==> src/rtl/hash_enc_pkg.sv <==
// Shared definitions for the hash-encoding pipeline: feature/index widths,
// corner count, default table depth and the feature-fetch state encoding.
package hash_enc_pkg;

  localparam int HALF_SIZE   = 16;
  localparam int DATA_SIZE   = 32;
  localparam int NUM_CORNERS = 8;
  localparam int TABLE_SIZE  = 4096;

  typedef enum logic [1:0] {
    IDLE,
    ISSUE,
    DRAIN,
    DONE
  } fetch_state_t;

endpackage

==> src/rtl/hash_feat_fetch.sv <==
// Feature fetch stage: takes one group of eight per-corner hash indices,
// reads the matching words from a synchronous-read hash-table SRAM one per
// cycle, and hands the complete group of eight feature words downstream.
module hash_feat_fetch #(
  parameter  int DATA_SIZE   = hash_enc_pkg::DATA_SIZE,
  parameter  int FEAT_SIZE   = 2 * hash_enc_pkg::HALF_SIZE,
  parameter  int TABLE_SIZE  = hash_enc_pkg::TABLE_SIZE,
  localparam int ADDR_W      = $clog2(TABLE_SIZE),
  localparam int NUM_CORNERS = hash_enc_pkg::NUM_CORNERS
) (
  input  logic                 clk,
  input  logic                 rst_n,
  input  logic                 in_valid,
  output logic                 in_ready,
  input  logic [DATA_SIZE-1:0] hash_idx [NUM_CORNERS],
  output logic                 mem_req,
  output logic [ADDR_W-1:0]    mem_addr,
  input  logic [FEAT_SIZE-1:0] mem_rdata,
  output logic                 out_valid,
  input  logic                 out_ready,
  output logic [FEAT_SIZE-1:0] feat [NUM_CORNERS],
  output logic                 busy
);

  import hash_enc_pkg::*;

  localparam int CNT_W = $clog2(NUM_CORNERS);
  localparam logic [CNT_W-1:0] LAST_CNT = CNT_W'(NUM_CORNERS - 1);

  // Masking by bit-slice only equals "modulo TABLE_SIZE" for powers of two.
  if ((TABLE_SIZE & (TABLE_SIZE - 1)) != 0) begin : g_bad_table_size
    $error("hash_feat_fetch: TABLE_SIZE must be a power of two");
  end

  fetch_state_t      state_q, state_d;
  logic [CNT_W-1:0]  issue_cnt_q;
  logic [CNT_W-1:0]  cap_cnt_q;
  logic              cap_vld_q;
  logic [ADDR_W-1:0] idx_q [NUM_CORNERS];
  logic              unused_idx_hi;

  // Index bits above the table address are intentionally discarded.
  always_comb begin
    unused_idx_hi = 1'b0;
    for (int i = 0; i < NUM_CORNERS; i++) begin
      unused_idx_hi = unused_idx_hi ^ (^hash_idx[i][DATA_SIZE-1:ADDR_W]);
    end
  end

  // Next-state and output decode; every output is a function of state only,
  // so out_valid and in_ready never see a combinational path from the inputs.
  // NOTE: every always_comb output gets a default first so no path infers a latch.
  always_comb begin
    state_d   = state_q;
    in_ready  = 1'b0;
    mem_req   = 1'b0;
    mem_addr  = '0;
    out_valid = 1'b0;
    busy      = (state_q != IDLE);
    unique case (state_q)
      IDLE: begin
        in_ready = 1'b1;
        if (in_valid) state_d = ISSUE;
      end
      ISSUE: begin
        mem_req  = 1'b1;
        mem_addr = idx_q[issue_cnt_q];
        if (issue_cnt_q == LAST_CNT) state_d = DRAIN;
      end
      DRAIN: begin
        state_d = DONE;
      end
      DONE: begin
        out_valid = 1'b1;
        if (out_ready) state_d = IDLE;
      end
      default: state_d = IDLE;
    endcase
  end

  // State register plus issue counter and the read-return tracker.
  // NOTE: sequential state uses non-blocking assignments so every flop samples pre-edge values.
  always_ff @(posedge clk or negedge rst_n) begin
    if (!rst_n) begin
      state_q     <= IDLE;
      issue_cnt_q <= '0;
      cap_vld_q   <= 1'b0;
    end else begin
      state_q   <= state_d;
      // Synchronous-read SRAM: data for a request appears one cycle later.
      cap_vld_q <= mem_req;
      if (state_q == ISSUE) begin
        issue_cnt_q <= (issue_cnt_q == LAST_CNT) ? '0 : issue_cnt_q + 1'b1;
      end
    end
  end

  // Latch the masked corner indices when a group is accepted.
  // NOTE: these small register banks are reset because their reset value is observable; real SRAM arrays are not reset.
  always_ff @(posedge clk or negedge rst_n) begin
    if (!rst_n) begin
      for (int i = 0; i < NUM_CORNERS; i++) idx_q[i] <= '0;
    end else if (state_q == IDLE && in_valid) begin
      for (int i = 0; i < NUM_CORNERS; i++) idx_q[i] <= hash_idx[i][ADDR_W-1:0];
    end
  end

  // Capture returning SRAM words in corner order; feat holds until overwritten.
  always_ff @(posedge clk or negedge rst_n) begin
    if (!rst_n) begin
      cap_cnt_q <= '0;
      for (int i = 0; i < NUM_CORNERS; i++) feat[i] <= '0;
    end else if (cap_vld_q) begin
      feat[cap_cnt_q] <= mem_rdata;
      cap_cnt_q       <= (cap_cnt_q == LAST_CNT) ? '0 : cap_cnt_q + 1'b1;
    end
  end

endmodule

==> config.mk <==
export PLATFORM = ihp-sg13g2
export DESIGN_NAME = hash_feat_fetch
export DESIGN_NICKNAME = d
export VERILOG_FILES = /design/src/rtl/hash_enc_pkg.sv /design/src/rtl/hash_feat_fetch.sv
export SDC_FILE = /design/constraint.sdc
export NUM_CORES = 1
export LEC_CHECK = 0
export BUFFER_PORTS_ARGS = -buffer_cell sg13g2_buf_2
export CAP_MARGIN = 15
export CORE_MARGIN = 24
export CORE_UTILIZATION = 51
export CTS_BUF_LIST = sg13g2_buf_16
export CTS_CLUSTER_DIAMETER = 50
export DETAILED_ROUTE_END_ITERATION = 7
export PLACE_DENSITY = 0.82
export SYNTH_ARGS = -nofsm -noshare
export SYNTH_HDL_FRONTEND = slang
export SYNTH_SLANG_ARGS = --single-unit
==> constraint.sdc <==
create_clock -name clk -period 1.1 [get_ports clk]
set_input_delay 0.055 -clock clk [delete_from_list [all_inputs] [get_ports clk]]
set_output_delay 0.055 -clock clk [all_outputs]
set_load 0.02 [all_outputs]
==> run_results.csv, run 1 <==
group,metric,value,unit
die,start_util,51.8,%
power_and_ir_drop,sequentialPowerShare,47.1,%
worst_setup_path,crit_path_end_kind,"output port",
power_and_ir_drop,p_leak,1380,nW
timing,period_needed,1310,ps
place,detailed_place.area,31500,sq um
grt,gr-total-overflow,0,
worst_setup_path,crit_type,"flop to output port",
grt,grt_max_degree,9,
status,status,"complete, but fails checks",
place,io_buffers,403,
synth,synth_common_cells,"mux2_1, dfrbpq_1, nor2_1",
cells_and_area,final_cell_area,37100,sq um
timing,timing.hold.ws,36.3,ps
routing,final_antenna_net_count,0,
min_path,min_path_type,"primary input to flop",
worst_setup_path,cp_max_fo,6,
die,fp-row-count,60,
cts,cts_buffers,59,
routing,drtIter0Drc,651,
routing,drc,0,
cells_and_area,nets,1905,
cts,cts_tree,"built",
cells_and_area,drive_gt1_share,39.5,%
power_and_ir_drop,internal_power,46.5,mW
die,core,52300,sq um
cts,clk_pin_slew,20,ps
power_and_ir_drop,p_clk_share,20.9,%
run,cap_violations,0,
timing,grt_setup_unrepaired,"yes",
timing,fin_crit_sh,119,%
synth,synthesis.area,27100,sq um
cts,clock_latency,280,ps
die,ios,564,
synth,synth_cells,951,
worst_setup_path,cp-start-kind,"flop",
timing,final_hold_viol_count,0,
die,die-area,77500,sq um
grt,grt_pass1_vias,11000,
place,hpwl,49100,microns
routing,via_per_inst,6.35,
routing,routed_wl,71500,microns
grt,antenna_found_initial,1,
synth,synth-seq-cells,361,
power_and_ir_drop,ir_drop,24.4,mV
timing,worst_slack,-210,ps
routing,vias,10400,
synth,synth_area_leaders,"dfrbpq_1, mux2_1, buf_8, buf_4, nor2_1",
routing,wl_metal4,1610,microns
die,chipHeight,278,microns
timing,slew_headroom,90.4,%
timing,drv_fanout,0,
timing,skew,11.2,ps
cts,cts_htree_levels,3,
synth,ys_seq_area_share,65.3,%
grt,grt_pass1_wl,100000,microns
synth,syn_avg_cell_area,28.5,sq um
routing,metal3_length,32400,microns
die,fp.dieW,278,microns
grt,grt_usage,11.7,%
synth,syn_nets,1243,
worst_setup_path,crit_arrival,1250,ps
timing,setup_viol,12,
synth,yosys.cell_types.count,31,
cells_and_area,areaGrowthSynthToFinish,37.2,%
routing,dr.pass1.iters,5,
synth,yosys.area.top_type_share,65.3,%
timing,final-max-slew-violation-count,0,
synth,yosysTopAreaCell,"dfrbpq_1",
cts,clk_path_buf_depth,3,
timing,tightestPinTransition,242,ps
power_and_ir_drop,power_switching,16.8,mW
synth,synth_warnings,1,
synth,synth_flop_cell,"dfrbpq_1",
power_and_ir_drop,p_sw_share,26.6,%
cts,clkSinkCount,361,
routing,wire_per_inst,43.8,microns
synth,synth_most_common_cell,"mux2_1",
power_and_ir_drop,combPwrFrac,32.0,%
worst_setup_path,worstPathRequired,1040,ps
power_and_ir_drop,power_density,1700,nW/um^2
cells_and_area,fin_util,71.1,%
cts,clock_tree.root_cell,"buf_16",
timing,max_freq,764,MHz
place,routabilityCongestion,0.641,
routing,wl_metal2,37600,microns
status,violations,"negative setup slack",
die,nWellTaps,0,
==> worst max-delay path, stage by stage, from the launching register on <==
cell and delay, ps:
dfrbpq_2 220, buf_8 100, buf_2 90, mux2_1 160
nor2_2 40, nor4_2 150, buf_2 140, buf_8 80
==> final cells by class <==
type / count / area (sq um)
Fill cell: 1849 / 15100
Multi-Input combinational cell: 495 / 8320
Antenna cell: 1 / 5.44
Clock buffer: 68 / 3080
Timing Repair Buffer: 692 / 7930
Inverter: 4 / 27.2
Sequential cell: 361 / 17700
Clock inverter: 12 / 87.1
==> kinds of logic (layout without fill, tap and decap cells) <==
family                 after synthesis  after routing  synth area share [%]
AO/OA/AOI/OAI                       16             16                 0.556
flip-flops                         361            361                  65.3
other                                0              1                     0
buffers and inverters               95            776                  4.66
multiplexers                       400            400                  26.8
AND/OR/NAND/NOR                     73             73                  2.35
XOR/XNOR                             6              6                 0.322
==> cells in the final DEF, fill, tap and decap left out, types with 2 or more instances in the layout <==
master         count
inv_1              9
or2_1              2
nand2_1            2
nand3_1            4
dfrbpq_2           5
inv_2              3
nand2b_1           3
buf_16            71
buf_2            438
buf_1             57
nor2_1            26
nor4_2            12
nor2_2            13
o21ai_1           13
inv_4              4
dfrbpq_1         356
mux2_2             2
nand2_2            4
xor2_1             2
dlygate4sd3_1    106
mux2_1           398
buf_8             44
xnor2_1            4
buf_4             44
nor2b_2            2
==> flip-flops by register name, indices dropped and copies added, names as in the netlist <==
register     cells
feat           256
idx_q           96
cap_cnt_q        3
issue_cnt_q      3
cap_vld_q        1
state_q          2
==> worst paths after layout <==
check | from | endpoint | slack [ps] | depth (start not counted)
worst max register to register | cap_vld_q | feat[75] | 20 | 6
max in group asynchronous | rst_n | idx_q[35] | 360 | 5
worst min register to register | cap_vld_q | cap_cnt_q[0] | 310 | 1
worst max-delay path | issue_cnt_q[1] | mem_addr[2] | -210 | 7
worst min-delay path | mem_rdata[22] | feat[86] | 40 | 2
min in group asynchronous | rst_n | feat[122] | 110 | 1
==> metal layers <==
metal   vias up  GRT usage, %  part of all wire (%)
Metal5        -             0                     0
Metal4        0         0.106                   2.2
Metal3      244          18.6                    45
Metal2     5133          29.1                    53
Metal1     4995             -                     -
==> repair_timing <==
item	CTS	global route
pin swaps	12	9
gates resized for setup	53	22
endpoints found under the setup margin	32	78
hold endpoints to repair	126	1
setup buffers	13	4
hold buffers	105	1
==> through the flow <==
step	power, mW	setup TNS, ps	setup WS, ps	instances
floorplan	40.0	0	68.6	951
global placement	47.4	-153	-153	1426
detailed placement	47.9	-295	-151	1429
CTS	62.6	-2140	-205	1627
global route	65.2	-3020	-284	1633
finish	63.3	-2030	-210	1633
==> power by group through the flow <==
| stage | logic [mW] | registers [mW] | clock network, mW |
|---|---|---|---|
| after floorplan | 8.62 | 31.4 | 0 |
| after global placement | 18.0 | 29.4 | 0 |
| after detailed placement | 18.3 | 29.6 | 0 |
| after CTS | 19.8 | 29.7 | 13.2 |
| after global routing | 21.3 | 30.3 | 13.7 |
| final | 20.3 | 29.8 | 13.2 |
Note: power is estimated with default switching activity, not from simulation.
==> inputs of run 2 (changes only) <==
- HOLD_SLACK_MARGIN: default -> 0.05
==> run_results.csv, run 2 (synthesized netlist as in run 1, its figures left out) <==
group,metric,value,unit
grt,grt_usage,12.0,%
cts,clk_path_buf_depth,3,
power_and_ir_drop,power_switching,17.0,mW
routing,final_antenna_net_count,0,
timing,tightestPinTransition,251,ps
timing,final_hold_viol_count,0,
timing,final-max-slew-violation-count,0,
worst_setup_path,crit_type,"flop to output port",
place,routabilityCongestion,0.641,
worst_setup_path,cp_max_fo,5,
routing,drtIter0Drc,645,
routing,dr.pass1.iters,5,
grt,gr-total-overflow,0,
timing,drv_fanout,0,
timing,grt_setup_unrepaired,"yes",
cells_and_area,final_cell_area,37600,sq um
cells_and_area,drive_gt1_share,39.2,%
routing,via_per_inst,6.44,
cells_and_area,fin_util,71.9,%
cts,clk_pin_slew,20,ps
power_and_ir_drop,p_leak,1370,nW
cts,cts_htree_levels,3,
cts,cts_tree,"built",
timing,skew,16.9,ps
cts,cts_buffers,59,
cells_and_area,largest_register,"feat",
worst_setup_path,cp-start-kind,"flop",
status,violations,"negative setup slack",
power_and_ir_drop,p_clk_share,20.9,%
cells_and_area,final_common_cell,"buf_2",
worst_setup_path,crit_path_end_kind,"output port",
routing,wire_per_inst,44.3,microns
cts,clock_latency,280,ps
cells_and_area,nets,1928,
die,die-area,77500,sq um
timing,setup_tns,-2010,ps
place,detailed_place.area,31500,sq um
timing,slew_headroom,90.0,%
timing,timing.hold.ws,99.8,ps
cells_and_area,final-instance-count-excl-fill,1656,
timing,period_needed,1310,ps
timing,worst_slack,-212,ps
place,placed_cells,1429,
die,ios,564,
cts,clkSinkCount,361,
cells_and_area,areaGrowthSynthToFinish,38.7,%
worst_setup_path,ff2ff_setup_slack,20,ps
routing,drc,0,
cells_and_area,mostFrequentLayoutCells,"buf_2, mux2_1, dfrbpq_1",
routing,vias,10700,
grt,grt_max_degree,9,
place,io_buffers,403,
routing,routed_wl,73400,microns
timing,fin_crit_sh,119,%
die,fp.dieW,278,microns
die,fp-row-count,60,
grt,grt_pass1_vias,11200,
power_and_ir_drop,sequentialPowerShare,47.0,%
power_and_ir_drop,p_sw_share,26.8,%
place,pre_cts_slack,-151,ps
status,status,"complete, but fails checks",
worst_setup_path,worstPathRequired,1040,ps
place,hpwl,49100,microns
die,nWellTaps,0,
cts,clock_tree.root_cell,"buf_16",
power_and_ir_drop,combPwrFrac,32.1,%
power_and_ir_drop,ir_drop,26.3,mV
timing,setup_viol,12,
cells_and_area,reg_top3,"feat x256, idx_q x96",
min_path,min_path_type,"primary input to asynchronous set/reset pin",
die,core,52300,sq um
worst_setup_path,crit_arrival,1260,ps
grt,antenna_found_initial,1,
power_and_ir_drop,power,63.6,mW
run,cap_violations,0,
power_and_ir_drop,internal_power,46.5,mW
timing,max_freq,762,MHz
die,chipHeight,278,microns
grt,grt_pass1_wl,103000,microns
cells_and_area,largest_reg_flops,256,
power_and_ir_drop,power_density,1690,nW/um^2
die,start_util,51.8,%
## run 2: cell type report
class	count	area (sq um)
multi-input cells	495	8320
inverters	4	27.2
clock buffers	68	3080
fillers	1800	14700
clock inverters	12	87.1
repair buffers	715	8340
flip-flops and latches	361	17700
diodes	1	5.44
## run 2: critical path, cell delays in order (launching register included)
cell,delay (ps)
dfrbpq_1,220
nand2b_1,160
buf_1,140
nor2_1,70
nor4_2,170
buf_2,140
buf_8,90
## run 2: power by group through the flow
stage | Sequential, mW | Combinational [mW] | Clock (mW)
floorplan | 31.4 | 8.62 | 0
global placement | 29.4 | 18.0 | 0
detailed placement | 29.6 | 18.3 | 0
CTS | 29.7 | 19.8 | 13.2
global route | 30.3 | 21.4 | 13.7
finish | 29.9 | 20.4 | 13.3
## run 2: path summary, 6_finish.rpt
check / start / endpoint / depth (start not counted)
setup / recovery: issue_cnt_q[0] / mem_addr[2] / 6
hold / removal: rst_n / feat[122] / 1
setup reg to reg: cap_vld_q / feat[66] / 6
hold reg to reg: cap_cnt_q[0] / cap_cnt_q[0] / 1
max in group asynchronous: rst_n / idx_q[1] / 5
min in group clk: cap_cnt_q[0] / cap_cnt_q[0] / 1
## run 2: layer usage
metal,track usage [%],vias to the layer above,wire length [microns]
Metal1,-,5035,-
Metal2,30.1,5293,38100
Metal3,18.8,336,32700
Metal4,0.217,6,2550
Metal5,0,-,16
## run 2: timing repair
action / CTS / global route
hold endpoints to repair: 343 / 0
resized for setup: 53 / 29
endpoints found under the setup margin: 32 / 100
pin swaps: 12 / 9
setup buffers: 13 / 3
hold buffers: 130 / 0
==> inputs of run 3 (changes only) <==
- PLACE_DENSITY: 0.82 -> 0.89
==> run_results.csv, run 3 (synthesized netlist as in run 1, its figures left out) <==
group,metric,value,unit
status,status,"complete, but fails checks",
status,violations,"negative setup slack",
routing,vias,11200,
cts,cts_tree,"built",
cells_and_area,mostFrequentLayoutCells,"buf_2, mux2_1, dfrbpq_1",
timing,skew,9.75,ps
place,routabilityCongestion,0.641,
min_path,min_path_type,"primary input to asynchronous set/reset pin",
die,chipHeight,278,microns
grt,gr-total-overflow,0,
timing,setup_tns,-2210,ps
timing,timing.hold.ws,59.2,ps
die,start_util,51.8,%
cts,clock_latency,280,ps
cells_and_area,reg_top3,"feat x256, idx_q x96",
timing,grt_setup_unrepaired,"yes",
timing,fin_crit_sh,123,%
power_and_ir_drop,sequentialPowerShare,47.0,%
timing,final_hold_viol_count,0,
routing,dr.pass1.iters,5,
worst_setup_path,critical_path.top_delay_family,"buffers and inverters",
place,detailed_place.area,31600,sq um
cells_and_area,final_cell_area,37500,sq um
routing,drtIter0Drc,767,
routing,drc,0,
cells_and_area,final_common_cell,"buf_2",
worst_setup_path,critical_path_buf_inv_count,4,
cells_and_area,antennaDiodeCount,0,
power_and_ir_drop,p_sw_share,27.6,%
worst_setup_path,cp_max_fo,7,
worst_setup_path,worstPathRequired,1040,ps
die,fp.dieW,278,microns
cells_and_area,largest_register,"feat",
worst_setup_path,crit_type,"flop to output port",
cts,cts_buffers,58,
timing,tightestPinTransition,278,ps
worst_setup_path,crit_slowest_cell,"nor4_2",
place,pre_cts_slack,-120,ps
cts,clk_pin_slew,30,ps
timing,slew_headroom,88.9,%
grt,grt_pass1_vias,11400,
worst_setup_path,crit_path_end_kind,"output port",
cts,clk_path_buf_depth,3,
worst_setup_path,cpMostUsedCell,"buf_16",
timing,period_needed,1350,ps
grt,grt_usage,12.8,%
cells_and_area,areaGrowthSynthToFinish,38.5,%
routing,routed_wl,78600,microns
power_and_ir_drop,power_density,1710,nW/um^2
routing,final_antenna_net_count,0,
die,die-area,77500,sq um
power_and_ir_drop,power_switching,17.6,mW
routing,wire_per_inst,47.4,microns
timing,setup_viol,12,
cells_and_area,nFillCells,1785,
cts,clock_tree.root_cell,"buf_16",
cells_and_area,area.sequential,17700,sq um
power_and_ir_drop,combPwrFrac,32.7,%
worst_setup_path,cp-start-kind,"flop",
timing,max_freq,740,MHz
cells_and_area,multiInputGateArea,8310,sq um
grt,antenna_found_initial,0,
cells_and_area,largest_reg_flops,256,
power_and_ir_drop,p_clk_share,20.3,%
die,nWellTaps,0,
cells_and_area,fin_util,71.8,%
timing,worst_slack,-251,ps
place,io_buffers,403,
place,placed_cells,1429,
power_and_ir_drop,power,64.0,mW
die,core,52300,sq um
timing,drv_fanout,0,
cts,cts_htree_levels,3,
run,cap_violations,0,
cts,clkSinkCount,361,
grt,grt_pass1_wl,109000,microns
power_and_ir_drop,p_leak,1370,nW
worst_setup_path,crit_arrival,1300,ps
power_and_ir_drop,ir_drop,34.4,mV
worst_setup_path,cpPeakStageDelay,210,ps
worst_setup_path,path_cells,"buf_8 -> buf_16 -> buf_16 -> mux2_1 -> nor2_2 -> nor4_2 -> buf_2",
place,hpwl,50200,microns
die,ios,564,
cells_and_area,drive_gt1_share,37.8,%
die,fp-row-count,60,
power_and_ir_drop,internal_power,46.4,mW
cells_and_area,final-instance-count-excl-fill,1660,
timing,final-max-slew-violation-count,0,
grt,grt_max_degree,9,
cells_and_area,nets,1931,
routing,via_per_inst,6.74,
[run 3: final timing paths]
kind                       slack (ps)  cells past startpoint            to            from
min in group clk                  290                      1  cap_cnt_q[0]       cap_vld_q
setup reg to reg                   30                      6     feat[191]       cap_vld_q
setup / recovery                 -250                      7   mem_addr[4]  issue_cnt_q[1]
hold / removal                     60                      1      feat[45]           rst_n
max in group asynchronous         440                      3      feat[19]           rst_n
hold reg to reg                   290                      1  cap_cnt_q[0]       cap_vld_q
[run 3: power by group through the flow]
stage	logic, mW	clock network (mW)	registers [mW]
3_3_place_gp	18.2	0	29.3
5_1_grt	21.9	13.4	30.5
6_report	20.9	13.0	30.1
3_5_place_dp	18.6	0	29.6
4_1_cts	20.1	12.8	29.7
2_1_floorplan	8.62	0	31.4
[run 3: layer usage]
layer | track usage, % | wire length [microns]
Metal2 | 33.0 | 41700
Metal3 | 18.7 | 33000
Metal4 | 0.980 | 3840
Metal5 | 0 | 0
[run 3: cell type report]
| cell class | count | area share [%] |
|---|---|---|
| sequential | 361 | 47.2 |
| clock buffer | 65 | 7.86 |
| inverter | 4 | 0.0726 |
| timing repair buffer | 719 | 22.4 |
| clock inverter | 16 | 0.319 |
| multi-input combinational | 495 | 22.2 |
[run 3: repair_timing]
item | CTS | global route
pin swaps | 9 | 13
setup buffers | 10 | 11
hold buffers | 130 | 0
endpoints found under the setup margin | 39 | 93
hold endpoints to repair | 315 | 0
gates resized for setup | 45 | 20
